--- config.mk ---
export PLATFORM = ihp-sg13g2
export DESIGN_NAME = serial_sub_flat
export DESIGN_NICKNAME = d
export VERILOG_FILES = /design/src/rtl/serial_sub_pkg.sv /design/src/rtl/serial_sub_if.sv /design/src/rtl/serial_sub_full_sub.sv /design/src/rtl/serial_sub.sv /design/src/flat_wrapper.sv
export SDC_FILE = /design/constraint.sdc
export NUM_CORES = 1
export LEC_CHECK = 0
export BUFFER_PORTS_ARGS = -buffer_cell sg13g2_buf_1
export CAP_MARGIN = 40
export CORE_AREA = 22 22 128 131
export CTS_CLUSTER_SIZE = 5
export DETAILED_ROUTE_END_ITERATION = 10
export DIE_AREA = 0 0 150 153
export PLACE_DENSITY_LB_ADDON = 0.08
export SLEW_MARGIN = 20
export SYNTH_ARGS = -nofsm -noshare
export SYNTH_HDL_FRONTEND = slang
export SYNTH_SLANG_ARGS = --single-unit
--- constraint.sdc ---
create_clock -name clk -period 1 [get_ports clk]
set_input_delay 0 -clock clk [delete_from_list [all_inputs] [get_ports clk]]
set_output_delay 0 -clock clk [all_outputs]
set_load 0.1 [all_outputs]
--- src/rtl/serial_sub_pkg.sv ---
// -----------------------------------------------------------------------------
// serial_sub_pkg
// Shared types for the bit-serial subtractor.
//   state_t   : controller states (IDLE, SHIFT, DONE)
//   cnt_width : width of the bit counter, $clog2(WIDTH+1)
// -----------------------------------------------------------------------------
package serial_sub_pkg;

  typedef enum logic [1:0] {
    IDLE  = 2'd0,
    SHIFT = 2'd1,
    DONE  = 2'd2
  } state_t;

  function automatic int cnt_width(input int width);
    return $clog2(width + 1);
  endfunction

endpackage

--- src/rtl/serial_sub_if.sv ---
// -----------------------------------------------------------------------------
// serial_sub_if
// Start/done handshake and operand/result bus of the serial subtractor.
//   start  : request from the operand side
//   A, B   : minuend / subtrahend
//   busy   : operation in progress
//   done   : one-cycle result strobe
//   D      : difference (A - B) mod 2^WIDTH
//   BO     : borrow out (A < B unsigned)
//   V      : signed overflow of A - B
// master modport drives the request side; slave modport is the subtractor.
// -----------------------------------------------------------------------------
interface serial_sub_if #(
  parameter int WIDTH = 8
);
  logic             start;
  logic [WIDTH-1:0] A;
  logic [WIDTH-1:0] B;
  logic             busy;
  logic             done;
  logic [WIDTH-1:0] D;
  logic             BO;
  logic             V;

  modport master (
    output start, A, B,
    input  busy, done, D, BO, V
  );

  modport slave (
    input  start, A, B,
    output busy, done, D, BO, V
  );
endinterface

--- src/rtl/serial_sub_full_sub.sv ---
// -----------------------------------------------------------------------------
// full_sub
// Combinational one-bit full subtractor: A - B - BI.
//   A, B, BI : minuend bit, subtrahend bit, borrow in
//   D        : difference bit  A ^ B ^ BI
//   BO       : borrow out      (~A & B) | (~(A ^ B) & BI)
// Built as two cascaded half subtractors whose borrows are ORed.
// -----------------------------------------------------------------------------
module full_sub (
  input  logic A,
  input  logic B,
  input  logic BI,
  output logic D,
  output logic BO
);

  logic w_d1;
  logic w_b1;
  logic w_b2;

  // first half subtractor: A - B
  assign w_d1 = A ^ B;
  assign w_b1 = ~A & B;

  // second half subtractor: (A - B) - BI
  assign D    = w_d1 ^ BI;
  assign w_b2 = ~w_d1 & BI;

  assign BO   = w_b1 | w_b2;

endmodule

--- src/rtl/serial_sub.sv ---
// -----------------------------------------------------------------------------
// serial_sub
// Bit-serial two's-complement subtractor, D = A - B, LSB first, one bit per
// clock through a single full_sub cell and a registered borrow.
//   clk : rising-edge clock
//   rst : asynchronous active-high reset
//   bus : serial_sub_if.slave (start, A, B in; busy, done, D, BO, V out)
// Accept at edge k -> busy in cycles k+1..k+WIDTH -> done in cycle k+WIDTH+1.
// D/BO/V are loaded on the edge that enters DONE and hold until the next one.
// -----------------------------------------------------------------------------
module serial_sub
  import serial_sub_pkg::*;
#(
  parameter int WIDTH = 8
) (
  input  logic         clk,
  input  logic         rst,
  serial_sub_if.slave  bus
);

  localparam int            CW   = cnt_width(WIDTH);
  localparam logic [CW-1:0] LAST = CW'(WIDTH - 1);

  state_t           r_state;
  state_t           w_next;

  logic [WIDTH-1:0] r_sa;
  logic [WIDTH-1:0] r_sb;
  logic [WIDTH-1:0] r_res;
  logic             r_a_msb;
  logic             r_b_msb;
  logic             r_borrow;
  logic [CW-1:0]    r_cnt;

  logic [WIDTH-1:0] r_d;
  logic             r_bo;
  logic             r_v;

  logic             w_accept;
  logic             w_shift;
  logic             w_last;
  logic             w_diff;
  logic             w_bout;
  logic             w_busy;
  logic             w_done;

  assign w_accept = (r_state == IDLE) && bus.start;
  assign w_shift  = (r_state == SHIFT);
  assign w_last   = w_shift && (r_cnt == LAST);

  full_sub u_cell (
    .A  (r_sa[0]),
    .B  (r_sb[0]),
    .BI (r_borrow),
    .D  (w_diff),
    .BO (w_bout)
  );

  // ---------------------------------------------------------------------------
  // FSM: state register
  // ---------------------------------------------------------------------------
  always_ff @(posedge clk or posedge rst) begin
    if (rst) begin
      r_state <= IDLE;
    end else begin
      r_state <= w_next;
    end
  end

  // FSM: next-state logic
  always_comb begin
    w_next = r_state;
    case (r_state)
      IDLE:    if (bus.start) w_next = SHIFT;
      SHIFT:   if (w_last)    w_next = DONE;
      DONE:                   w_next = IDLE;
      default:                w_next = IDLE;
    endcase
  end

  // FSM: outputs decoded from the registered state, so busy/done are
  // mutually exclusive and glitch-free with respect to inputs.
  always_comb begin
    w_busy = 1'b0;
    w_done = 1'b0;
    case (r_state)
      SHIFT:   w_busy = 1'b1;
      DONE:    w_done = 1'b1;
      default: ;
    endcase
  end

  // ---------------------------------------------------------------------------
  // Operand / result shift registers (datapath, no reset)
  // ---------------------------------------------------------------------------
  always_ff @(posedge clk) begin
    if (w_accept) begin
      r_sa    <= bus.A;
      r_sb    <= bus.B;
      r_res   <= '0;
      r_a_msb <= bus.A[WIDTH-1];
      r_b_msb <= bus.B[WIDTH-1];
    end else if (w_shift) begin
      r_sa  <= {1'b0, r_sa[WIDTH-1:1]};
      r_sb  <= {1'b0, r_sb[WIDTH-1:1]};
      // difference bits enter at the MSB so bit 0 ends up LSB after WIDTH shifts
      r_res <= {w_diff, r_res[WIDTH-1:1]};
    end
  end

  // ---------------------------------------------------------------------------
  // Borrow flop and bit counter
  // ---------------------------------------------------------------------------
  always_ff @(posedge clk or posedge rst) begin
    if (rst) begin
      r_borrow <= 1'b0;
      r_cnt    <= '0;
    end else if (w_accept) begin
      r_borrow <= 1'b0;
      r_cnt    <= '0;
    end else if (w_shift) begin
      r_borrow <= w_bout;
      r_cnt    <= r_cnt + CW'(1);
    end
  end

  // ---------------------------------------------------------------------------
  // Result registers: loaded from the last bit cycle so they change only on
  // the edge entering DONE and never expose a partial result.
  // ---------------------------------------------------------------------------
  always_ff @(posedge clk or posedge rst) begin
    if (rst) begin
      r_d  <= '0;
      r_bo <= 1'b0;
      r_v  <= 1'b0;
    end else if (w_last) begin
      r_d  <= {w_diff, r_res[WIDTH-1:1]};
      r_bo <= w_bout;
      // overflow only when operand signs differ and the result sign
      // disagrees with the minuend sign; w_diff is the result MSB here
      r_v  <= (r_a_msb ^ r_b_msb) & (w_diff ^ r_a_msb);
    end
  end

  assign bus.busy = w_busy;
  assign bus.done = w_done;
  assign bus.D    = r_d;
  assign bus.BO   = r_bo;
  assign bus.V    = r_v;

endmodule
--- src/flat_wrapper.sv ---
// flat-port wrapper written by rule: the top's interface ports become plain ports
module serial_sub_flat import serial_sub_pkg::*;
#(
  parameter int WIDTH = 8
)
  (clk, rst, bus_start, bus_A, bus_B, bus_busy, bus_done, bus_D, bus_BO, bus_V);
  serial_sub_if #(.WIDTH(WIDTH)) bus_i ();
  input  logic clk;
  input  logic rst;
  input wire logic [$bits(bus_i.start)-1:0] bus_start;
  input wire logic [$bits(bus_i.A)-1:0] bus_A;
  input wire logic [$bits(bus_i.B)-1:0] bus_B;
  output wire logic [$bits(bus_i.busy)-1:0] bus_busy;
  output wire logic [$bits(bus_i.done)-1:0] bus_done;
  output wire logic [$bits(bus_i.D)-1:0] bus_D;
  output wire logic [$bits(bus_i.BO)-1:0] bus_BO;
  output wire logic [$bits(bus_i.V)-1:0] bus_V;
  assign bus_i.start = bus_start;
  assign bus_i.A = bus_A;
  assign bus_i.B = bus_B;
  assign bus_busy = bus_i.busy;
  assign bus_done = bus_i.done;
  assign bus_D = bus_i.D;
  assign bus_BO = bus_i.BO;
  assign bus_V = bus_i.V;
  serial_sub #(.WIDTH(WIDTH)) u_core (.clk(clk), .rst(rst), .bus(bus_i));
endmodule
==> summary.txt, run 1 <==
Outcome: finished, final reports clean
Drt drc: 0
Worst path required time: 1110 ps
Clock transition at the registers of the reported paths: 40 ps
Crit. End Element: register
Cell variety after synth: 22
Hold_ws: 133 ps
PD cells: 1490 nW/um^2
Worst hold path class: primary input to register
Max-fanout violation count: 0
Hold Fails Final Rpt: 0
Mapped Cells: 167
Initial antenna violation count: 0
DR WL/cell: 21.9 um
Yosys reg bits: 42
Worst-margin pin slew: 422 ps
Flop pwr share: 55.9%
Slew HR: 83.2%
Worst EP arrival: 1050 ps
Maximum VDD drop: 8950 uV
GRT Util Overall: 3.71%
Tmin final: 942 ps
Switching Share: 31.1%
Row count: 28
Synth area leader: dfrbpq_1
Mapped Avg Cell Area: 19.5 um^2
Post-DP HPWL: 4460 um
Clk network pwr share: 11.6%
Io pins: 31
Initial DRT Pass Iterations: 4
Port bufs: 30
Crit share post-route: 94.2%
WL final: 5750 um
Nets@finish: 278
Share of cells above drive strength 1: 8.75%
Warnings, synthesis: 1
CTS Buffer Depth: 2
H-tree depth: 3
Top cell type's share of synthesized area: 63.3%
Fillers: 721
Design Area, Final: 4200 um^2
Peak Freq: 1.06 GHz
Dpl cell area: 3720 um^2
Die height: 153 um
Global-route wire length before repair: 9100 um
Largest net degree at the start of global routing: 9
Worst Path Class, Setup: register to register
Most common cell after layout, fill and taps aside: nand2_1
Total leakage power: 456 nW
Starting density of the core: 29.1%
Max-Cap Viols: 0
CTS tree: done
Startpoint type of the worst setup path: register
Die Wd: 150 um
Mapped cell area: 3250 um^2
Max-slew violations: 0
Switching pwr: 1.95 mW
Post-route ant nets: 0
Top cells by area in the synthesized netlist: dfrbpq_1, nand2_1, mux2_1
Most frequent cells in the layout: nand2_1, dfrbpq_1, buf_1
Final Setup Violations: 0
Internal power: 4.32 mW
Sequential-to-total area share from yosys stat: 63.3%
Vias in the first global route: 1392
Layout area overhead: 29.2%
Remaining global-route overflow: 0
Die Area: 23000 um^2
Clock skew: 2.45 ps
Max FO, Critical Path: 4
Via count: 1334
Drt via density: 5.07
Clk sinks: 42
Total CTS buffers: 9
Clock Latency Late Sink: 230 ps
CTS Root Cell: buf_4
TAP cells: 0
Unrepaired setup endpoints after global routing: true
CORE AREA: 11200 um^2
Placer Congestion: 0.484
Antenna Cells: 0
Combinational share of power: 32.5%
First DRT Iteration DRCs: 30
worst paths after layout:
check                                                from                     endpoint  slack [ps]  cells past startpoint
worst max-delay path             u_core.r_sa[0]$_DFFE_PP_     u_core.bus.V$_DFFE_PP0P_          60                      5
worst min-delay path                            bus_start  u_core.r_cnt[2]$_DFFE_PP0P_         130                      5
worst max register to register   u_core.r_sa[0]$_DFFE_PP_     u_core.bus.V$_DFFE_PP0P_          60                      5
worst min register to register  u_core.bus.BO$_DFFE_PP0P_    u_core.bus.BO$_DFFE_PP0P_         290                      2
max in group asynchronous                             rst  u_core.bus.D[2]$_DFFE_PP0P_         320                      4
min in group asynchronous                             rst  u_core.bus.D[7]$_DFFE_PP0P_         370                      3
Yosys cell counts (all sizes together):
master / number
buf: 9
xnor2: 3
a21oi: 1
nand4: 1
a22oi: 14
tiehi: 1
nor2: 4
nand2: 48
a21o: 2
mux2: 12
nand3b: 1
or3: 1
nand2b: 4
nor2b: 3
xor2: 1
dfrbpq: 42
inv: 5
nor3: 1
and2: 2
o21ai: 12
metal layers:
| layer | global-route usage (%) | wire [um] | up-vias |
|---|---|---|---|
| Metal5 | 0 | 0 | - |
| Metal4 | 0 | 50 | 0 |
| Metal3 | 5.79 | 2460 | 13 |
| Metal2 | 9.44 | 3240 | 564 |
| Metal1 | - | - | 757 |
power groups by stage:
stage	combinational, mW	sequential [mW]	clock, mW
global route	2.23	3.57	0.839
floorplan	0.956	4.04	0
CTS	2.05	3.51	0.764
finish	2.03	3.51	0.730
detailed placement	1.95	3.54	0
global placement	1.94	3.53	0
per-stage QoR:
stage / setup TNS (ps) / cells / power, mW / utilization, % / setup WS (ps)
after floorplan: 0 / 191 / 4.99 / - / 75.0
after global routing: -40.2 / 263 / 6.64 / 37.6 / -18.2
after global placement: 0 / 229 / 5.47 / 33.3 / 7.11
after CTS: 0 / 263 / 6.33 / 37.4 / 22.8
final: 0 / 263 / 6.27 / 37.6 / 57.5
after detailed placement: -13.2 / 229 / 5.50 / 33.3 / -13.2
registers in the layout, summed over array words and instances (netlist names):
name,count
u_core.bus.BO,1
u_core.r_state,2
u_core.r_cnt,4
u_core.r_b_msb,1
u_core.bus.D,8
u_core.r_borrow,1
u_core.r_res,7
u_core.r_sb,8
u_core.r_sa,8
u_core.bus.V,1
u_core.r_a_msb,1
critical path, cell delays in order, from the launching register on:
cell	delay, ps
dfrbpq_1	220
xnor2_1	120
xnor2_1	120
buf_2	110
mux2_1	160
mux2_1	110
timing repair:
action,CTS,global route
setup buffers,2,0
resized for setup,1,5
hold buffers,17,0
hold endpoints to repair,17,0
pin swaps,1,2
endpoints found under the setup margin,2,26
cells by family after synthesis:
logic type / synth area share, %
AND/OR/NAND/NOR: 15.5
other: 0.223
XOR/XNOR: 1.79
multiplexers: 6.70
buffers and inverters: 3.40
AO/OA/AOI/OAI: 9.08
flip-flops: 63.3
area by class of cell:
cell class                      instances  area (um^2)  area share [%]
Clock buffer                            9          131            3.11
Clock inverter                          6         32.7           0.777
Inverter                                5         29.0           0.691
Multi-Input combinational cell        110         1080            25.7
Sequential cell                        42         2060            49.0
Tie cell                               25          181            4.32
Timing Repair Buffer                   66          688            16.4
(Power assumes the default switching activity.)
==> run 2, diff against run 1 <==
--- a/config.mk
+++ b/config.mk
@@ -7,10 +7,10 @@
 export LEC_CHECK = 0
 export BUFFER_PORTS_ARGS = -buffer_cell sg13g2_buf_1
 export CAP_MARGIN = 40
-export CORE_AREA = 22 22 128 131
+export CORE_AREA = 22 22 144 117
 export CTS_CLUSTER_SIZE = 5
 export DETAILED_ROUTE_END_ITERATION = 10
-export DIE_AREA = 0 0 150 153
+export DIE_AREA = 0 0 166 139
 export PLACE_DENSITY_LB_ADDON = 0.08
 export SLEW_MARGIN = 20
 export SYNTH_ARGS = -nofsm -noshare
==> summary.txt, run 2 (synthesized netlist as in run 1, its figures left out) <==
Largest net degree at the start of global routing: 9
CTS Buffer Depth: 2
GRT Util Overall: 3.70%
Nets@finish: 279
CTS Root Cell: buf_4
Io pins: 31
Switching pwr: 1.96 mW
Vias in the first global route: 1485
Slew HR: 83.0%
Crit share post-route: 92.7%
Global-route wire length before repair: 9320 um
Buffers & Inverters on Critical Path: 1
Layout area overhead: 29.1%
Post-DP HPWL: 4390 um
Via count: 1329
CP max stage cell: dfrbpq_1
Drt drc: 0
DR WL/cell: 22.0 um
Startpoint type of the worst setup path: register
Flop pwr share: 55.7%
Starting density of the core: 29.4%
Most common cell after layout, fill and taps aside: nand2_1
Pwr Total: 6.27 mW
Peak Freq: 1.08 GHz
Post-route ant nets: 0
Crit path largest cell delay: 200 ps
Hold Fails Final Rpt: 0
Clk sinks: 42
Outcome: finished, final reports clean
Total leakage power: 445 nW
Placer Congestion: 0.475
Worst EP arrival: 1040 ps
Internal power: 4.31 mW
Clock skew: 2.82 ps
Most frequent cells in the layout: nand2_1, dfrbpq_1, buf_1
Clock transition at the registers of the reported paths: 40 ps
Share of cells above drive strength 1: 9.47%
Die Area: 23100 um^2
WL Metal4: 57 um
Max-slew violations: 0
Metal3 wire length: 2590 um
Combinational share of power: 32.4%
Drt via density: 5.03
Final Setup Violations: 0
Clk network pwr share: 11.9%
CORE AREA: 11100 um^2
Total CTS buffers: 9
Metal2 Wirelength: 3170 um
CP delay by family, top: simple AND/OR/NAND/NOR gates
CTS tree: done
PD cells: 1490 nW/um^2
Clock Latency Late Sink: 230 ps
Die height: 139 um
First DRT Iteration DRCs: 44
Maximum VDD drop: 10000 uV
Unrepaired setup endpoints after global routing: false
Worst-margin pin slew: 426 ps
Hold_ws: 83.9 ps
Design Area, Final: 4200 um^2
Worst hold path class: primary input to asynchronous set/reset pin
Max-Cap Viols: 0
Max-fanout violation count: 0
Tmin final: 927 ps
Max FO, Critical Path: 6
Port bufs: 30
Initial DRT Pass Iterations: 4
Worst Path Class, Setup: register to register
H-tree depth: 3
Row count: 24
Initial antenna violation count: 0
WL final: 5810 um
Switching Share: 31.3%
Dpl cell area: 3750 um^2
Crit path cell chain: nand2b_2 -> or3_1 -> buf_2 -> mux2_1
TAP cells: 0
Crit. End Element: register
Worst path required time: 1120 ps
Remaining global-route overflow: 0
Antenna Cells: 0
Die Wd: 166 um
run 2: cell types whose count changed in the layout (fill, tap and decap cells not counted):
cell	before	now
buf_8	2	1
buf_4	10	11
buf_1	38	37
inv_4	0	1
inv_2	1	0
buf_2	8	11
dfrbpq_1	41	42
dfrbpq_2	1	0
dlygate4sd3_1	17	16
run 2: power groups by stage:
| stage | Combinational, mW | Clock (mW) | Sequential [mW] |
|---|---|---|---|
| detailed placement | 1.99 | 0 | 3.53 |
| global placement | 2.00 | 0 | 3.53 |
| floorplan | 0.956 | 0 | 4.04 |
| global route | 2.22 | 0.836 | 3.55 |
| CTS | 2.05 | 0.781 | 3.51 |
| finish | 2.03 | 0.744 | 3.49 |
run 2: final timing paths:
kind                                                      end  depth (start not counted)  slack [ps]                     startpoint
worst max register to register    u_core.bus.D[7]$_DFFE_PP0P_                          4          70  u_core.r_state[1]$_DFFE_PP0P_
max in group asynchronous           u_core.bus.BO$_DFFE_PP0P_                          3         690                            rst
worst min register to register      u_core.bus.BO$_DFFE_PP0P_                          2         280      u_core.bus.BO$_DFFE_PP0P_
worst max-delay path              u_core.bus.D[7]$_DFFE_PP0P_                          4          70  u_core.r_state[1]$_DFFE_PP0P_
min in group clk                     u_core.r_sa[4]$_DFFE_PP_                          5         110                      bus_start
worst min-delay path            u_core.r_state[1]$_DFFE_PP0P_                          2          80                            rst
run 2: final cells by class:
type	count	area, um^2
fill	721	6860
sequential	42	2060
multi-input combinational	110	1080
timing repair buffer	67	682
tie	25	181
clock buffer	9	131
clock inverter	6	32.7
inverter	5	32.7
run 2: routing by layer:
metal   part of all wire, %  global-route usage (%)
Metal2                   54                    9.13
Metal3                   44                    6.05
Metal5                    0                       0
Metal4                 0.98                       0
run 2: per-stage QoR:
stage / TNS (ps) / utilization [%] / setup slack, ps / std cells
finish: 0 / 38.0 / 73.1 / 264
global route: 0 / 38.0 / 7.51 / 264
CTS: -5.79 / 37.8 / -5.79 / 264
detailed placement: 0 / 33.9 / 55.5 / 233
global placement: 0 / 33.9 / 77.8 / 233
floorplan: 0 / - / 75.0 / 191
run 2: what timing repair did:
item / CTS / global route
endpoints found under the hold margin: 16 / 0
pin swaps: 0 / 0
resized for setup: 2 / 6
setup buffers: 0 / 0
setup endpoints to repair: 1 / 10
hold buffers: 16 / 0
==> run 3, diff against run 2 <==
--- a/config.mk
+++ b/config.mk
@@ -15,4 +15,5 @@
 export SLEW_MARGIN = 20
 export SYNTH_ARGS = -nofsm -noshare
 export SYNTH_HDL_FRONTEND = slang
+export SYNTH_HIERARCHICAL = 1
 export SYNTH_SLANG_ARGS = --single-unit
==> summary.txt, run 3 <==
Mapped cell area: 3250 um^2
Vias in the first global route: 1513
Share of cells above drive strength 1: 10.9%
Max-Cap Viols: 0
Global-route wire length before repair: 9400 um
Worst Path Class, Setup: register to register
Peak Freq: 1.04 GHz
Nets@finish: 281
Cell variety after synth: 23
Port bufs: 30
Multi-input logic area: 1080 um^2
Synth top cells by count: nand2_1, dfrbpq_1, a22oi_1
Reg2reg end: u_core/bus.D[7]$_DFFE_PP0P_
Startpoint type of the worst setup path: register
Worst EP arrival: 1070 ps
TAP cells: 0
Most frequent cells in the layout: nand2_1, dfrbpq_1, buf_1
Most common cell after layout, fill and taps aside: nand2_1
Worst path required time: 1110 ps
Crit path cell chain: nand2b_1 -> buf_1 -> nor3_2 -> buf_4 -> mux2_2
CTS tree: done
CTS Buffer Depth: 2
Synth area leader: dfrbpq_1
Antenna Cells: 0
CORE AREA: 11100 um^2
Worst-case reg-to-reg path depth: 5
Hold_ws: 10.2 ps
Remaining global-route overflow: 0
Die Wd: 166 um
Unrepaired setup endpoints after global routing: true
Worst hold path class: primary input to asynchronous set/reset pin
Mapped Avg Cell Area: 19.6 um^2
GRT Util Overall: 3.71%
Worst-margin pin slew: 424 ps
Buffers & Inverters on Critical Path: 2
Drt via density: 5.13
Final Setup Violations: 0
First DRT Iteration DRCs: 48
Total CTS buffers: 9
Clk sinks: 42
Largest net degree at the start of global routing: 9
Initial antenna violation count: 0
CP max stage cell: dfrbpq_1
Slew HR: 83.1%
Die height: 139 um
Max-slew violations: 0
Crit. End Element: register
Initial DRT Pass Iterations: 4
Reg area: 2060 um^2
Die Area: 23100 um^2
Post-DP HPWL: 4520 um
Clock Latency Late Sink: 230 ps
Max-fanout violation count: 0
Most common cell in the netlist: nand2_1
Final Util: 38.3%
WL final: 5840 um
Crit path largest cell delay: 220 ps
Row count: 24
CTS Root Cell: buf_4
Starting density of the core: 29.4%
H-tree depth: 3
Outcome: finished, final reports clean
Max FO, Critical Path: 7
Maximum VDD drop: 13700 uV
Critical Path Start: u_core/r_state[0]$_DFFE_PP0P_
Yosys reg bits: 42
Layout area overhead: 30.1%
Clock transition at the registers of the reported paths: 50 ps
Warnings, synthesis: 5
FF-to-FF setup slack: 40 ps
Sequential-to-total area share from yosys stat: 63.3%
Top cells by area in the synthesized netlist: dfrbpq_1, nand2_1, a22oi_1
Placer Congestion: 0.482
Hold Fails Final Rpt: 0
Clock skew: 4.74 ps
Critical R2R Launch: u_core/r_state[0]$_DFFE_PP0P_
Io pins: 31
Drt drc: 0
Crit share post-route: 96.1%
Top cell type's share of synthesized area: 63.3%
PD cells: 1510 nW/um^2
Post-route ant nets: 0
Via count: 1365
Fillers: 705
Total leakage power: 448 nW
CP delay by family, top: buffers and inverters
Mapped Cells: 166
DR WL/cell: 22.0 um
Tmin final: 961 ps
Predominant post-synthesis flop cell: dfrbpq_1
==> run 3: cell count changes in the layout (fill, tap and decap cells not counted), sizes merged, moves of 2 or more <==
cell / delta
buf: +3
nand2: -3
a21oi: +2
nand3: +2
nor2: +2
nor2b: -2
==> run 3: layout make-up <==
cell class,instances,area share [%]
flip-flops and latches,42,48.6
multi-input cells,110,25.4
clock inverters,6,0.772
tie cells,25,4.29
clock buffers,9,3.09
repair buffers,70,17.3
inverters,4,0.514
==> run 3: worst max path at each step <==
| stage | to | slack (ps) | cells past startpoint |
|---|---|---|---|
| floorplan | u_core/r_res[2]$_SDFFE_PP0P_ | 40 | 5 |
| global placement | u_core/r_sb[0]$_DFFE_PP_ | 60 | 6 |
| detailed placement | u_core/r_res[4]$_SDFFE_PP0P_ | 30 | 5 |
| CTS | u_core/bus.D[3]$_DFFE_PP0P_ | 30 | 5 |
| global route | bus_busy | -20 | 4 |
| finish | u_core/bus.D[7]$_DFFE_PP0P_ | 40 | 5 |
==> run 3: what timing repair did <==
| item | 4_1_cts | 5_1_grt |
|---|---|---|
| setup endpoints to repair | 1 | 13 |
| hold buffers | 16 | 0 |
| hold endpoints to repair | 17 | 0 |
| gates resized for setup | 1 | 4 |
| setup buffers | 2 | 0 |
==> run 3: metrics by stage <==
step	total power [mW]	std cells	setup TNS [ps]	instance area, um^2	setup WS (ps)
global placement	5.63	233	0	3780	56.5
floorplan	5.06	190	0	3430	38.3
finish	6.40	266	0	4230	39.2
global route	6.77	266	-60.1	4230	-21.1
CTS	6.48	266	0	4220	31.7
detailed placement	5.67	233	0	3780	28.9
==> run 3: logic make-up after synthesis <==
| logic type | count (synthesis) | share of synthesized area (%) |
|---|---|---|
| AO/OA/AOI/OAI | 32 | 10.1 |
| XOR/XNOR | 3 | 1.34 |
| buffers and inverters | 13 | 3.46 |
| flip-flops | 42 | 63.3 |
| multiplexers | 11 | 6.30 |
| other | 1 | 0.223 |
| AND/OR/NAND/NOR | 64 | 15.3 |
==> run 3: worst reg2reg max path, stage delays in order (launching register included) <==
cell and delay [ps]:
dfrbpq_1 220, nand2b_1 110, buf_1 100, nor3_2 80
buf_4 150, mux2_2 190
==> run 3: report_power, final <==
| group | internal [mW] | total (mW) | switching, mW |
|---|---|---|---|
| clock network | 0.349 | 0.735 | 0.386 |
| registers | 3.25 | 3.52 | 0.270 |
| logic | 0.768 | 2.14 | 1.38 |
| total | 4.37 | 6.40 | 2.03 |
==> run 3: layer usage <==
| metal | wire (um) | global-route usage, % |
|---|---|---|
| Metal5 | 0 | 0 |
| Metal4 | 20 | 0 |
| Metal3 | 2630 | 6.33 |
| Metal2 | 3200 | 8.78 |
